===== src/rtl/mul_seq_ctrl.sv =====
// mul_seq_ctrl: sequencing controller for the iterative (shift-add) MUL path.
// Computes the low WIDTH bits of rs1*rs2, retiring one multiplier bit per cycle,
// and raises stall_o to hold the pipeline while a multiply is in flight.
//
// Optional feature: define MUL_EARLY_EXIT_EN to finish as soon as the remaining
// multiplier bits are all zero (results are unchanged, only latency shrinks).
//
// Handshake: a request is accepted on a rising edge where ready_o (IDLE),
// valid_i and !flush_i are all high; operands must stay stable while valid_i is
// high. done_o is a one-cycle pulse marking result_o valid; result_o then holds
// until the next completion. flush_i aborts any in-flight work and wins over an
// accept in the same cycle.
module mul_seq_ctrl #(
    parameter int WIDTH = 32
) (
    input  logic             clk_i,
    input  logic             rst_i,     // asynchronous, active low
    input  logic             valid_i,
    input  logic [WIDTH-1:0] rs1_i,
    input  logic [WIDTH-1:0] rs2_i,
    input  logic             flush_i,
    output logic             ready_o,
    output logic             stall_o,
    output logic             done_o,
    output logic [WIDTH-1:0] result_o,
    output logic [1:0]       state_o    // FSM state, for observation only
);

    localparam int CW = $clog2(WIDTH) + 1;
    localparam logic [CW-1:0] LAST_CNT = CW'(WIDTH - 1);

    typedef enum logic [1:0] {
        IDLE = 2'd0,
        BUSY = 2'd1,
        DONE = 2'd2
    } state_t;

    state_t          state;
    state_t          state_n;
    logic [WIDTH-1:0] mc;
    logic [WIDTH-1:0] mp;
    logic [WIDTH-1:0] acc;
    logic [CW-1:0]    cnt;
    logic [WIDTH-1:0] result;

    logic [WIDTH-1:0] acc_n;
    logic [WIDTH-1:0] mp_n;
    logic             last_iter;
    logic             accept;

    // Per-iteration datapath values and the "this is the final iteration" test.
    always_comb begin
        acc_n     = mp[0] ? (acc + mc) : acc;
        mp_n      = mp >> 1;
        last_iter = (cnt == LAST_CNT);
`ifdef MUL_EARLY_EXIT_EN
        if (mp_n == '0) begin
            last_iter = 1'b1;
        end
`endif
    end

    assign accept = (state == IDLE) && valid_i && !flush_i;

    // State register.
    always_ff @(posedge clk_i or negedge rst_i) begin
        if (!rst_i) begin
            state <= IDLE;
        end else begin
            state <= state_n;
        end
    end

    // Next-state logic; flush returns to IDLE from any state.
    always_comb begin
        state_n = state;
        case (state)
            IDLE: begin
                if (accept) begin
                    state_n = BUSY;
                end
            end
            BUSY: begin
                if (flush_i) begin
                    state_n = IDLE;
                end else if (last_iter) begin
                    state_n = DONE;
                end
            end
            DONE: begin
                state_n = IDLE;
            end
            default: begin
                state_n = IDLE;
            end
        endcase
    end

    // Operand load on accept, shift-add iteration in BUSY, result capture on the last iteration.
    always_ff @(posedge clk_i or negedge rst_i) begin
        if (!rst_i) begin
            mc     <= '0;
            mp     <= '0;
            acc    <= '0;
            cnt    <= '0;
            result <= '0;
        end else if (accept) begin
            mc  <= rs1_i;
            mp  <= rs2_i;
            acc <= '0;
            cnt <= '0;
        end else if ((state == BUSY) && !flush_i) begin
            acc <= acc_n;
            mc  <= mc << 1;
            mp  <= mp_n;
            cnt <= cnt + 1'b1;
            if (last_iter) begin
                result <= acc_n;
            end
        end
    end

    // Only stall_o looks at an input combinationally; everything else is decoded from registers.
    always_comb begin
        ready_o  = (state == IDLE);
        done_o   = (state == DONE);
        stall_o  = (state == BUSY) || ((state == IDLE) && valid_i);
        result_o = result;
        state_o  = state;
    end

endmodule


===== config.mk =====
export PLATFORM = asap7
export DESIGN_NAME = mul_seq_ctrl
export DESIGN_NICKNAME = d
export VERILOG_FILES = /design/src/rtl/mul_seq_ctrl.sv
export SDC_FILE = /design/constraint.sdc
export NUM_CORES = 1
export LEC_CHECK = 0
export BUFFER_PORTS_ARGS = -buffer_cell BUFx3_ASAP7_75t_R
export CAP_MARGIN = 20
export CORE_MARGIN = 2.5
export CORE_UTILIZATION = 31
export CORNER = BC
export DETAILED_ROUTE_END_ITERATION = 8
export SYNTH_ARGS = -nofsm -noshare
export SYNTH_HDL_FRONTEND = slang
export SYNTH_SLANG_ARGS = --single-unit
export TNS_END_PERCENT = 30

===== constraint.sdc =====
# times in ps, capacitances in fF
create_clock -name clk_i -period 365 [get_ports clk_i]
set_clock_uncertainty 15 [all_clocks]
set_input_delay 18.25 -clock clk_i [delete_from_list [all_inputs] [get_ports clk_i]]
set_output_delay 18.25 -clock clk_i [all_outputs]
set_load 2 [all_outputs]

==> impl_summary.md, run 1 <==
Timing
The fmax is 3004 MHz. The final cycle utilization of the critical path is 0.9121. Across all hold checks on the routed design, the worst slack comes to ~4.7 ps. The worst-margin pin slew is ~270 ps. The aggregate negative setup slack is 0 ps. The final count of negative-setup-slack endpoints is 0. The final hold violation count was 0. The final max-slew violation count was 0. Setup repair after global routing left no endpoint under its margin. The worst slew margin relative to its limit is 0.1627. The shortest period the worst path allows is between 300 and 400 ps.

CTS
The later pin in the worst-skew pair is clocked with a latency of about 66 ps. TritonCTS built the clock tree. The tree is rooted in a BUFx4.

In this run the deepest clock path goes through 2 buffers. The number of buffers created by CTS is 17. CTS built an H-tree with a depth of 4. The register clock-pin slew on the reported worst setup and hold paths is roughly 12 ps. The clock sink count is ~140. The total setup buffers inserted after CTS is 0.

Cells and area
For this run, the post-layout net count is roughly 1,500. Counting the fill cells in the layout gives around 2,100. After routing the design area is ~180 um2. 0 antenna diodes ended up in the layout. Once layout is complete, the utilization of the core stands at 0.4110. Relative to the synthesized area, the layout overhead comes to 29.41%. The share of cells above drive strength 1 is 0.4516.

Yosys
Counting flops and latches in the post-synthesis netlist gives 136. The number of warnings reported in the yosys synthesis log is 1. The mean cell area of the mapped netlist is between 0.1 and 0.15 um2. The main flop type after synthesis is DFFASRHQNx1. The fraction of registers with async set or reset after synthesis is 1.000. The cell count after synthesis came out at 985.

For this run, the register share of the synthesized area comes to 0.3785. The cell area after synthesis is between 100 and 150 um2. The number of distinct library cells after synthesis is 43.

Worst hold path
The worst min-delay path category is input pin to async pin.

Global route
The first global-routing pass estimated ~5300 um of wire. The remaining global-route overflow is 0. Across every metal layer, demand over resource in global routing totals 0.06134.

The number of global-route vias before repair is 10,080. Entering global routing, the biggest net connects 62 pins.

Setup path
The highest net fanout along the worst path is 6. The critical path goes through NOR2x1, FAx1, MAJx2, OA21x2, OAI21x1, AO21x1, OA211x2, OR3x1, AO21x1, XOR2x2, AO21x1. The internal reg-to-reg setup slack is between 30 and 40 ps. STA puts the critical path data arrival time at 367 ps.

The number of cell instances on the worst register-to-register path is 11. The slowest stage of the critical path is the DFFASRHQNx1 cell. STA puts the critical path data required time at about 400 ps.

The category of cells accounting for the largest share of critical-path delay is compound AO/OA/AOI/OAI gates. The worst setup path is launched from a flop. The category of the worst setup path capture point is a flop. The delay of the slowest cell on the worst path is roughly 57 ps.

Together, buffers and inverters on the worst path number 0. The capture instance of the worst register-to-register path is result_o[26]. The most used cell along the critical path is AO21x1. The critical path in this run is classified as flop to flop. The worst reg2reg path startpoint is mc[0].

Routing
For this run, the detailed router's first-pass iteration total came to 4. The DRC violation count after routing is 0. After detailed routing, the average wire length per cell comes to 2.098 um. The number of antenna-violating nets in the routed design is 0.

The final route contains 10,830 vias. In the routed layout, each cell is associated on average with a via count of approximately 6.7. The violation count after the first detailed-routing iteration is 248. Wires add up to approximately 3400 um.

Power
Summed over all cells, the static leakage comes to a little under 100 nW. The power per cell area is around 15,000 nW/um2. IR analysis of the VDD net gives a maximum drop of between 3000 and 4000 uV.

Floorplanning
The standard-cell row count is 76. The vertical extent of the die is around 26 um. The die is around 26 um wide.

The initial cell density of the core is 0.3176. The area of the core region is ~430 um2. In this run the count of I/O pins placed on the die edge is roughly 110. The die area is just under 700 um2.

Placed design
Once detailed placement completed, the half-perimeter wirelength came to approximately 2400 um. During placement, the flow inserted port buffers numbering between 100 and 150. The total placed instance area is 151.7 um2. The routability-driven placement congestion ratio is about 0.55.

Job
The max-capacitance violation count is 0.

Run status
The flow ran to the end, and the final reports show no timing, DRC or antenna violations.
power breakdown:
part / switching (mW) / internal, mW
logic: 0.549 / 0.661
clock network: 0.245 / 0.342
registers: 0.178 / 0.601
metal layers:
metal | part of all wire | track usage | vias to the layer above | wire (um)
M2 | 0.41 | 0.1393 | 6109 | 1379
M7 | 0 | 0 | - | 0
M4 | 0.086 | 0.02469 | 65 | 294
M6 | 0 | 0 | 0 | 0
M5 | 0.024 | 0.01265 | 2 | 83
M1 | - | - | 4165 | -
M3 | 0.48 | 0.1218 | 488 | 1642
what timing repair did:
item | in CTS | in global routing
resized for setup | 0 | 0
endpoints found under the hold margin | 128 | 0
hold buffers | 267 | 0
layout by cell type (no fill, tap or decap), types with 19 or more instances in the layout:
master and count:
AND2x2 57, AND3x1 23, AND4x1 20, AO21x1 111
AO22x1 65, BUFx2 269, BUFx3 123, DFFASRHQNx1 136
INVx1 129, MAJx2 19, NAND2x1 43, OA211x2 19
OA21x2 29, OAI21x1 39, OAI22x1 19, OR2x2 21
OR3x1 21, TIEHIx1 136, XNOR2x2 42, XOR2x2 37
area by class of cell:
class / instances / area, um2 / share of cell area
multi-input cells: 644 / 73.22 / 0.4154
flip-flops and latches: 136 / 51.55 / 0.2925
repair buffers: 391 / 30.37 / 0.1723
tie cells: 136 / 5.949 / 0.03375
inverters: 129 / 5.642 / 0.03201
well taps: 152 / 4.432 / 0.02515
clock buffers: 23 / 4.330 / 0.02457
clock inverters: 9 / 0.7582 / 0.004301
state kept, by name, summed over array words and instances (netlist names):
signal    flops
acc          32
mc           32
mp           32
state_o       2
cnt           6
result_o     32
logic make-up after synthesis:
group           synth area share
other cells            0.0003211
xor+xnor                 0.09559
compound gates            0.2765
buf+inv                  0.08414
simple gates              0.1452
fa+ha+maj                0.01980
flops                     0.3785
worst register-to-register path: cells and delay by family, from the launching register on:
family / cells / stage delay (ps)
adder cells (fa/ha/maj): 2 / 50
AND/OR/NAND/NOR: 2 / 40
flip-flops: 1 / 57
AO/OA/AOI/OAI: 6 / 127
XOR/XNOR: 1 / 27
Yosys cell counts (5+ instances only):
| cell type | n | area (um2) |
|---|---|---|
| DFFASRHQNx1 | 136 | 51.55 |
| INVx1 | 129 | 5.642 |
| AO21x1 | 111 | 9.710 |
| AO22x1 | 65 | 8.529 |
| BUFx2 | 60 | 4.374 |
| AND2x2 | 57 | 4.986 |
| NAND2x1 | 43 | 3.762 |
| XNOR2x2 | 42 | 6.736 |
| OAI21x1 | 39 | 4.549 |
| XOR2x2 | 37 | 5.934 |
| OA21x2 | 29 | 2.960 |
| AND3x1 | 24 | 2.100 |
| OR2x2 | 21 | 1.837 |
| OR3x1 | 21 | 1.837 |
| AND4x1 | 20 | 2.041 |
| MAJx2 | 19 | 2.493 |
| OA211x2 | 19 | 2.216 |
| OAI22x1 | 19 | 2.770 |
| NOR2x1 | 15 | 1.312 |
| AOI21x1 | 12 | 1.400 |
| AO221x1 | 10 | 1.458 |
| BUFx3 | 10 | 0.8748 |
| AOI211x1 | 8 | 1.400 |
| NAND3x1 | 5 | 0.8019 |
| OR4x1 | 5 | 0.5103 |
how the worst max path moves through the flow:
stage | start | to | slack [ps] | depth (start not counted)
after floorplan | mc[0] | result_o[26] | 57 | 11
after global placement | mc[0] | result_o[26] | 40 | 11
after detailed placement | mc[0] | result_o[26] | 38 | 11
after CTS | mc[0] | result_o[26] | 33 | 11
after global routing | mc[0] | result_o[26] | 26 | 11
final | mc[0] | result_o[26] | 32 | 11
metrics by stage:
stage	worst slack [ps]	power, mW	std cells
global placement	40.47	1.852	1321
CTS	32.92	2.576	1620
floorplan	56.86	1.755	1120
detailed placement	37.59	1.855	1321
finish	32.07	2.575	1620
global route	26.03	2.667	1620
No activity file was read; power rests on OpenSTA's default activity.
==> inputs of run 2 (changes only) <==
HOLD_SLACK_MARGIN = 5.0   (was not set)
==> impl_summary.md, run 2 (same netlist as run 1, synthesis figures left out) <==
Setup path
The category of the most critical setup path is flop to flop. The critical path data arrival time is 368 ps (about the same). The highest net fanout along the worst path was 6 (unchanged). The worst setup path is launched from a flop.

The required time reported for the critical path endpoint is 399 ps (about the same). The category of the worst setup path capture point is a flop.

Power
The share of total power in the clock network is 0.227 (about the same). The peak supply drop is 3853 uV (+0.35%). The leakage dissipation is 98.97 nW (+0.80%). The switching part of the total was 0.3775 (about the same). The internal power contribution is 1.607 mW (+0.21%).

The share of total power in sequential cells is 0.302 (about the same). The switching power is 974.3 uW (+0.25%). The power per cell area is 14,540 nW/um2 (-0.52%). The share of power burned in combinational logic is 0.471 (about the same).

Routing
The DRC violation count after routing is 0 (unchanged). The total via count after detailed routing is 10,860 (+0.30%). The vias per cell is 6.631 (-0.81%). The violation count after the first detailed-routing iteration came to 254 (+2.4%). The number of antenna-violating nets in the routed design came to 0 (unchanged). The number of detailed-routing iterations run before antenna repair is 4 (unchanged). The average routed wire per standard cell is 2.100 um (about the same). The total length of routed wires is 3440 um (+1.2%).

Placed design
The port buffer count came to 104 (unchanged). The routability-driven placement congestion ratio was 0.5547 (unchanged). The total placed instance area is 151.7 um2 (unchanged). The half-perimeter wire length of the detailed placement result was 2407 um (unchanged).

Floorplanning
The vertical extent of the die is 25.96 um (unchanged). The initial cell density of the core is 0.3176 (unchanged). The die boundary width is 25.96 um (unchanged). The die area is 674.0 um2 (unchanged).

The standard-cell row count is 76 (unchanged). The area of the core region came to 428.8 um2 (unchanged). The number of top-level pins is 105 (unchanged).

Cells and area
In the layout the commonest cells are BUFx2, DFFASRHQNx1, TIEHIx1. The share of cells above drive strength 1 is 0.4583 (+0.006642). The final-layout fill cell count was 2,101 (-0.52%).

The number of inserted diodes is 0 (unchanged). The final instance area is 177.6 um2 (+0.74%). The net total in the final layout is 1,542 (+1.2%). Relative to the synthesized area, the layout overhead comes to 30.37%. The library cell used most frequently in the layout, excluding fill and tap cells, is BUFx2.

CTS
The number of H-tree branching levels is 4 (unchanged). The register clock-pin slew on the reported worst setup and hold paths is 14 ps (+2 ps). The total setup buffers inserted after CTS came to 0 (unchanged). The number of buffers created by CTS is 17 (unchanged). The number of buffers on the longest clock path is 2 (unchanged).

The clock tree from TritonCTS is built. The tree is rooted in a BUFx4. The clock sink count is 136 (unchanged). The latest clock arrival within the worst-skew pair came to 66 ps (about the same).

Timing
The fmax is 2996 MHz (-0.24%). Setup repair after global routing left no endpoint under its margin. The shortest period the worst path allows is 333.7 ps (+0.8092 ps). The final max-slew violation count is 0 (unchanged). The final hold violation count came to 0 (unchanged). The worst-margin pin slew is 284.8 ps (+16.85 ps). The final count of negative-setup-slack endpoints came to 0 (unchanged). The final cycle utilization of the critical path is 0.9144 (+0.002217). The worst slew margin relative to its limit is 0.1100 (-0.05267). The aggregate negative setup slack is 0 ps (unchanged).

Worst hold path
The worst min-delay path category is input pin to flop.

Job
The max-capacitance violation count is 0 (unchanged).

Global route
The total global-route track usage came to 0.06166 (+0.0003194). The maximum number of pins on one net before global-route repair was 62 (unchanged). The wire length of the first global-routing pass is 5368 um (+0.43%). The remaining global-route overflow is 0 (unchanged). The number of global-route vias before repair is 10,110 (+0.32%).

Run status
The flow ran to the end, and the final reports show no timing, DRC or antenna violations.
## run 2: changes by cell type in the layout (fill, tap and decap cells not counted), sizes merged
cell / change
BUF: +18
## run 2: layout make-up
type                       count  area [um2]  share of cell area
multi-input combinational    644       73.22              0.4123
sequential                   136       51.55              0.2903
timing repair buffer         409       31.68              0.1784
tie                          136       5.949             0.03350
inverter                     129       5.642             0.03178
tap                          152       4.432             0.02496
clock buffer                  23       4.330             0.02439
clock inverter                 9      0.7582            0.004270
## run 2: power by group through the flow
stage                     sequential [mW]  clock, mW  combinational [mW]
final                               0.779      0.587                1.21
after global routing                0.790      0.614                1.27
after CTS                           0.779      0.593                1.21
after detailed placement            0.787          0                1.07
after global placement              0.786          0                1.07
after floorplan                     0.685          0                1.07
## run 2: path summary, 6_finish.rpt
| check | startpoint | to | slack, ps | cells past startpoint |
|---|---|---|---|---|
| min in group asynchronous | rst_i | result_o[13] | 16 | 7 |
| max in group asynchronous | rst_i | mp[5] | 233 | 6 |
| setup / recovery | mc[0] | result_o[26] | 31 | 11 |
| hold / removal | rs2_i[8] | mp[8] | 8 | 7 |
| setup reg to reg | mc[0] | result_o[26] | 31 | 11 |
| hold reg to reg | result_o[5] | result_o[5] | 25 | 1 |
## run 2: timing repair
item / 4_1_cts / 5_1_grt
hold buffers: 271 / 14
gates resized for setup: 0 / 0
endpoints found under the hold margin: 129 / 14
## run 2: through the flow
stage          std cells  hold slack (ps)  utilization  setup slack (ps)  power (mW)
3_5_place_dp        1321            18.02       0.3538             37.59       1.855
6_report            1638            7.570       0.4141             31.26       2.581
3_3_place_gp        1321            17.80       0.3538             40.47       1.852
5_1_grt             1638            5.147       0.4141             26.03       2.672
4_1_cts             1624            3.457       0.4117             32.92       2.577
2_1_floorplan       1120           -13.65            -             56.86       1.755
## run 2: critical path, cell delays in order (launching register included)
cell,delay (ps)
DFFASRHQNx1,57
NOR2x1,18
FAx1,27
MAJx2,23
OA21x2,18
OAI21x1,12
AO21x1,31
OA211x2,31
OR3x1,21
AO21x1,21
XOR2x2,27
AO21x1,13
## run 2: per-layer routing
metal	track usage	vias up	routed length, um
M4	0.02452	73	313
M5	0.01265	2	85
M1	-	4201	-
M6	0	0	0
M2	0.1398	6059	1367
M3	0.1229	526	1673
M7	0	-	0
==> inputs of run 3 (changes only) <==
CELL_PAD_IN_SITES_DETAIL_PLACEMENT = 0   (was not set)
CELL_PAD_IN_SITES_GLOBAL_PLACEMENT = 1   (was not set)
PLACE_DENSITY_LB_ADDON = 0.1   (was not set)
==> impl_summary.md, run 3 (same netlist as run 1, synthesis figures left out) <==
CTS
The number of resized instances in the post-cts repair step is 0 (unchanged). The register clock-pin slew on the reported worst setup and hold paths was 13 ps (about the same). The total setup buffers inserted after CTS is 0 (unchanged). The number of H-tree branching levels came to 4 (unchanged). The clock tree from TritonCTS is built. The number of buffers on the longest clock path is 2 (unchanged). The number of buffers created by CTS was 17 (unchanged). The latest clock arrival within the worst-skew pair is 71 ps (+5 ps).

The tree is rooted in a BUFx4. The clock sink count is 136 (unchanged).

Placed design
The routability-driven placement congestion ratio is 0.5508 (-0.70%). The total placed instance area is 152.2 um2 (+0.33%). The half-perimeter wire length of the detailed placement result is 2584 um (+7.4%).

The port buffer count is 104 (unchanged). The total instance count after detailed placement is 1,324 (+0.23%).

Setup path
The capture instance of the worst register-to-register path is result_o[26]. The required time reported for the critical path endpoint is 400 ps (about the same). The highest net fanout along the worst path is 6 (unchanged).

The category of the most critical setup path is flop to flop. The category of cells accounting for the largest share of critical-path delay is compound AO/OA/AOI/OAI gates. The internal reg-to-reg setup slack is 37 ps (+5 ps). The delay of the slowest cell on the worst path came to 57 ps (about the same). The slowest stage of the critical path is the DFFASRHQNx1 cell. The number of cell instances on the worst register-to-register path is 11 (unchanged).

Traced cell by cell, the critical path runs through NOR2x1, FAx1, MAJx2, OA21x2, OAI21x1, AO21x1, OA211x2, OR3x1, AO21x1, XOR2x2, AO21x1. The category of the worst setup path capture point is a flop. The most numerous cell type found on the critical path is AO21x1. The critical path data arrival time is 363 ps (-5 ps).

The worst reg2reg path startpoint is mc[0]. The nature of the critical path startpoint is a flop. The critical path depth in cells is 11 (unchanged).

The sum of buffers and inverters on the critical path is 0 (unchanged). The launch point of the critical path is mc[0].

Routing
The average routed wire per standard cell was 2.214 um (+5.4%). The number of detailed-routing iterations run before antenna repair came to 4 (unchanged). The M4 wire length is 230 um (-27%). The routed wire length on M3 is 1789 um (+6.9%). The DRC violation count after routing came to 0 (unchanged). The total length of routed wires is 3740 um (+8.7%).

The detailed-routing wirelength on M2 was 1600 um (+17%). The total via count after detailed routing is 11,090 (+2.1%). The number of antenna-violating nets in the routed design is 0 (unchanged). The vias per cell was 6.564 (-1.0%).

The violation count after the first detailed-routing iteration is 248 (-2.4%).

Global route
The remaining global-route overflow is 0 (unchanged). The total global-route track usage is 0.06664 (+0.004985). The maximum number of pins on one net before global-route repair was 64 (+3.2%).

The number of global-route vias before repair is 10,070 (-0.40%). The wire length of the first global-routing pass is 5584 um (+4.0%).

Timing
Setup repair after global routing left no endpoint under its margin. The worst-margin pin slew is 178.6 ps (-106.2 ps). The final hold violation count is 0 (unchanged). The aggregate negative setup slack was 0 ps (unchanged). The final cycle utilization of the critical path is 0.8995 (-0.01489). The final count of negative-setup-slack endpoints is 0 (unchanged). The shortest period the worst path allows is 328.3 ps (-5.435 ps). The final max-slew violation count is 0 (unchanged). The worst slew margin relative to its limit came to 0.4418 (+0.3318). The fmax came to 3046 MHz (+1.7%).

Floorplanning
The die area was 674.0 um2 (unchanged). The area of the core region is 428.8 um2 (unchanged). The number of top-level pins is 105 (unchanged).

The initial cell density of the core is 0.3176 (unchanged). The die boundary width was 25.96 um (unchanged). The standard-cell row count is 76 (unchanged). The vertical extent of the die is 25.96 um (unchanged).

Cells and area
The final instance area came to 181.7 um2 (+2.3%). The share of cells above drive strength 1 is 0.4763 (+0.01798). The final standard cell utilization of the core came to 0.4237 (+0.009588). The multi-input combinational cell area was 73.22 um2 (unchanged). The number of inserted diodes is 0 (unchanged). The layout overhead on the synthesized area is 33.39%. The final-layout fill cell count is 2,319 (+10%). In the layout the commonest cells are BUFx2, DFFASRHQNx1, TIEHIx1. The library cell used most frequently in the layout, excluding fill and tap cells, is BUFx2.

The net total in the final layout is 1,594 (+3.4%). The number of standard cells in the final layout excluding fillers is 1,689 (+3.1%). The storage element area came to 51.55 um2 (unchanged).

Power
The peak supply drop is 4388 uV (+14%). The leakage dissipation is 101.7 nW (+2.8%). The power per cell area is 14,300 nW/um2 (-1.6%).

Worst hold path
The startpoint identified for the worst hold timing path is rs1_i[9]. The instance count along the most critical hold path was 8 (+1). The endpoint of the worst hold path is mc[9]. The worst min-delay path category is input pin to flop.

Job
The max-capacitance violation count is 0 (unchanged).

Run status
The flow ran to the end, and the final reports show no timing, DRC or antenna violations.
==> run 3: power breakdown <==
group / switching [mW] / internal, mW
clock network: 0.263 / 0.319
registers: 0.167 / 0.600
logic: 0.572 / 0.677
==> run 3: layout make-up <==
type / instances / area share
tap: 152 / 0.02440
timing repair buffer: 461 / 0.1968
clock buffer: 19 / 0.02111
tie: 136 / 0.03274
multi-input combinational: 644 / 0.4030
inverter: 129 / 0.03106
sequential: 136 / 0.2838
clock inverter: 12 / 0.007142
==> run 3: worst max-delay path by stage <==
stage                         to  slack (ps)
floorplan           result_o[26]          57
global placement    result_o[26]          44
detailed placement  result_o[26]          43
CTS                 result_o[26]          36
global route        result_o[26]          27
finish              result_o[26]          37
==> run 3: through the flow <==
step	power [mW]	hold slack, ps	setup WS, ps
floorplan	1.755	-13.65	56.86
global placement	1.879	15.72	43.64
detailed placement	1.878	16.04	42.58
CTS	2.602	-0.7086	36.37
global route	2.707	7.677	26.65
finish	2.599	14.41	36.69
==> run 3: routing by layer <==
layer,GRT usage,share of wire
M2,0.1517,0.43
M3,0.1295,0.48
M4,0.02195,0.061
M5,0.02213,0.032
M6,0,0
M7,0,0
==> run 3: worst reg2reg max path: stages (launching register included) <==
cell,delay [ps]
DFFASRHQNx1,57
NOR2x1,18
FAx1,27
MAJx2,23
OA21x2,18
OAI21x1,13
AO21x1,29
OA211x2,30
OR3x1,21
AO21x1,21
XOR2x2,27
AO21x1,13
==> run 3: what timing repair did <==
item | 4_1_cts | 5_1_grt
hold endpoints to repair | 149 | 62
hold buffers | 272 | 62
endpoints found under the setup margin | 0 | 0
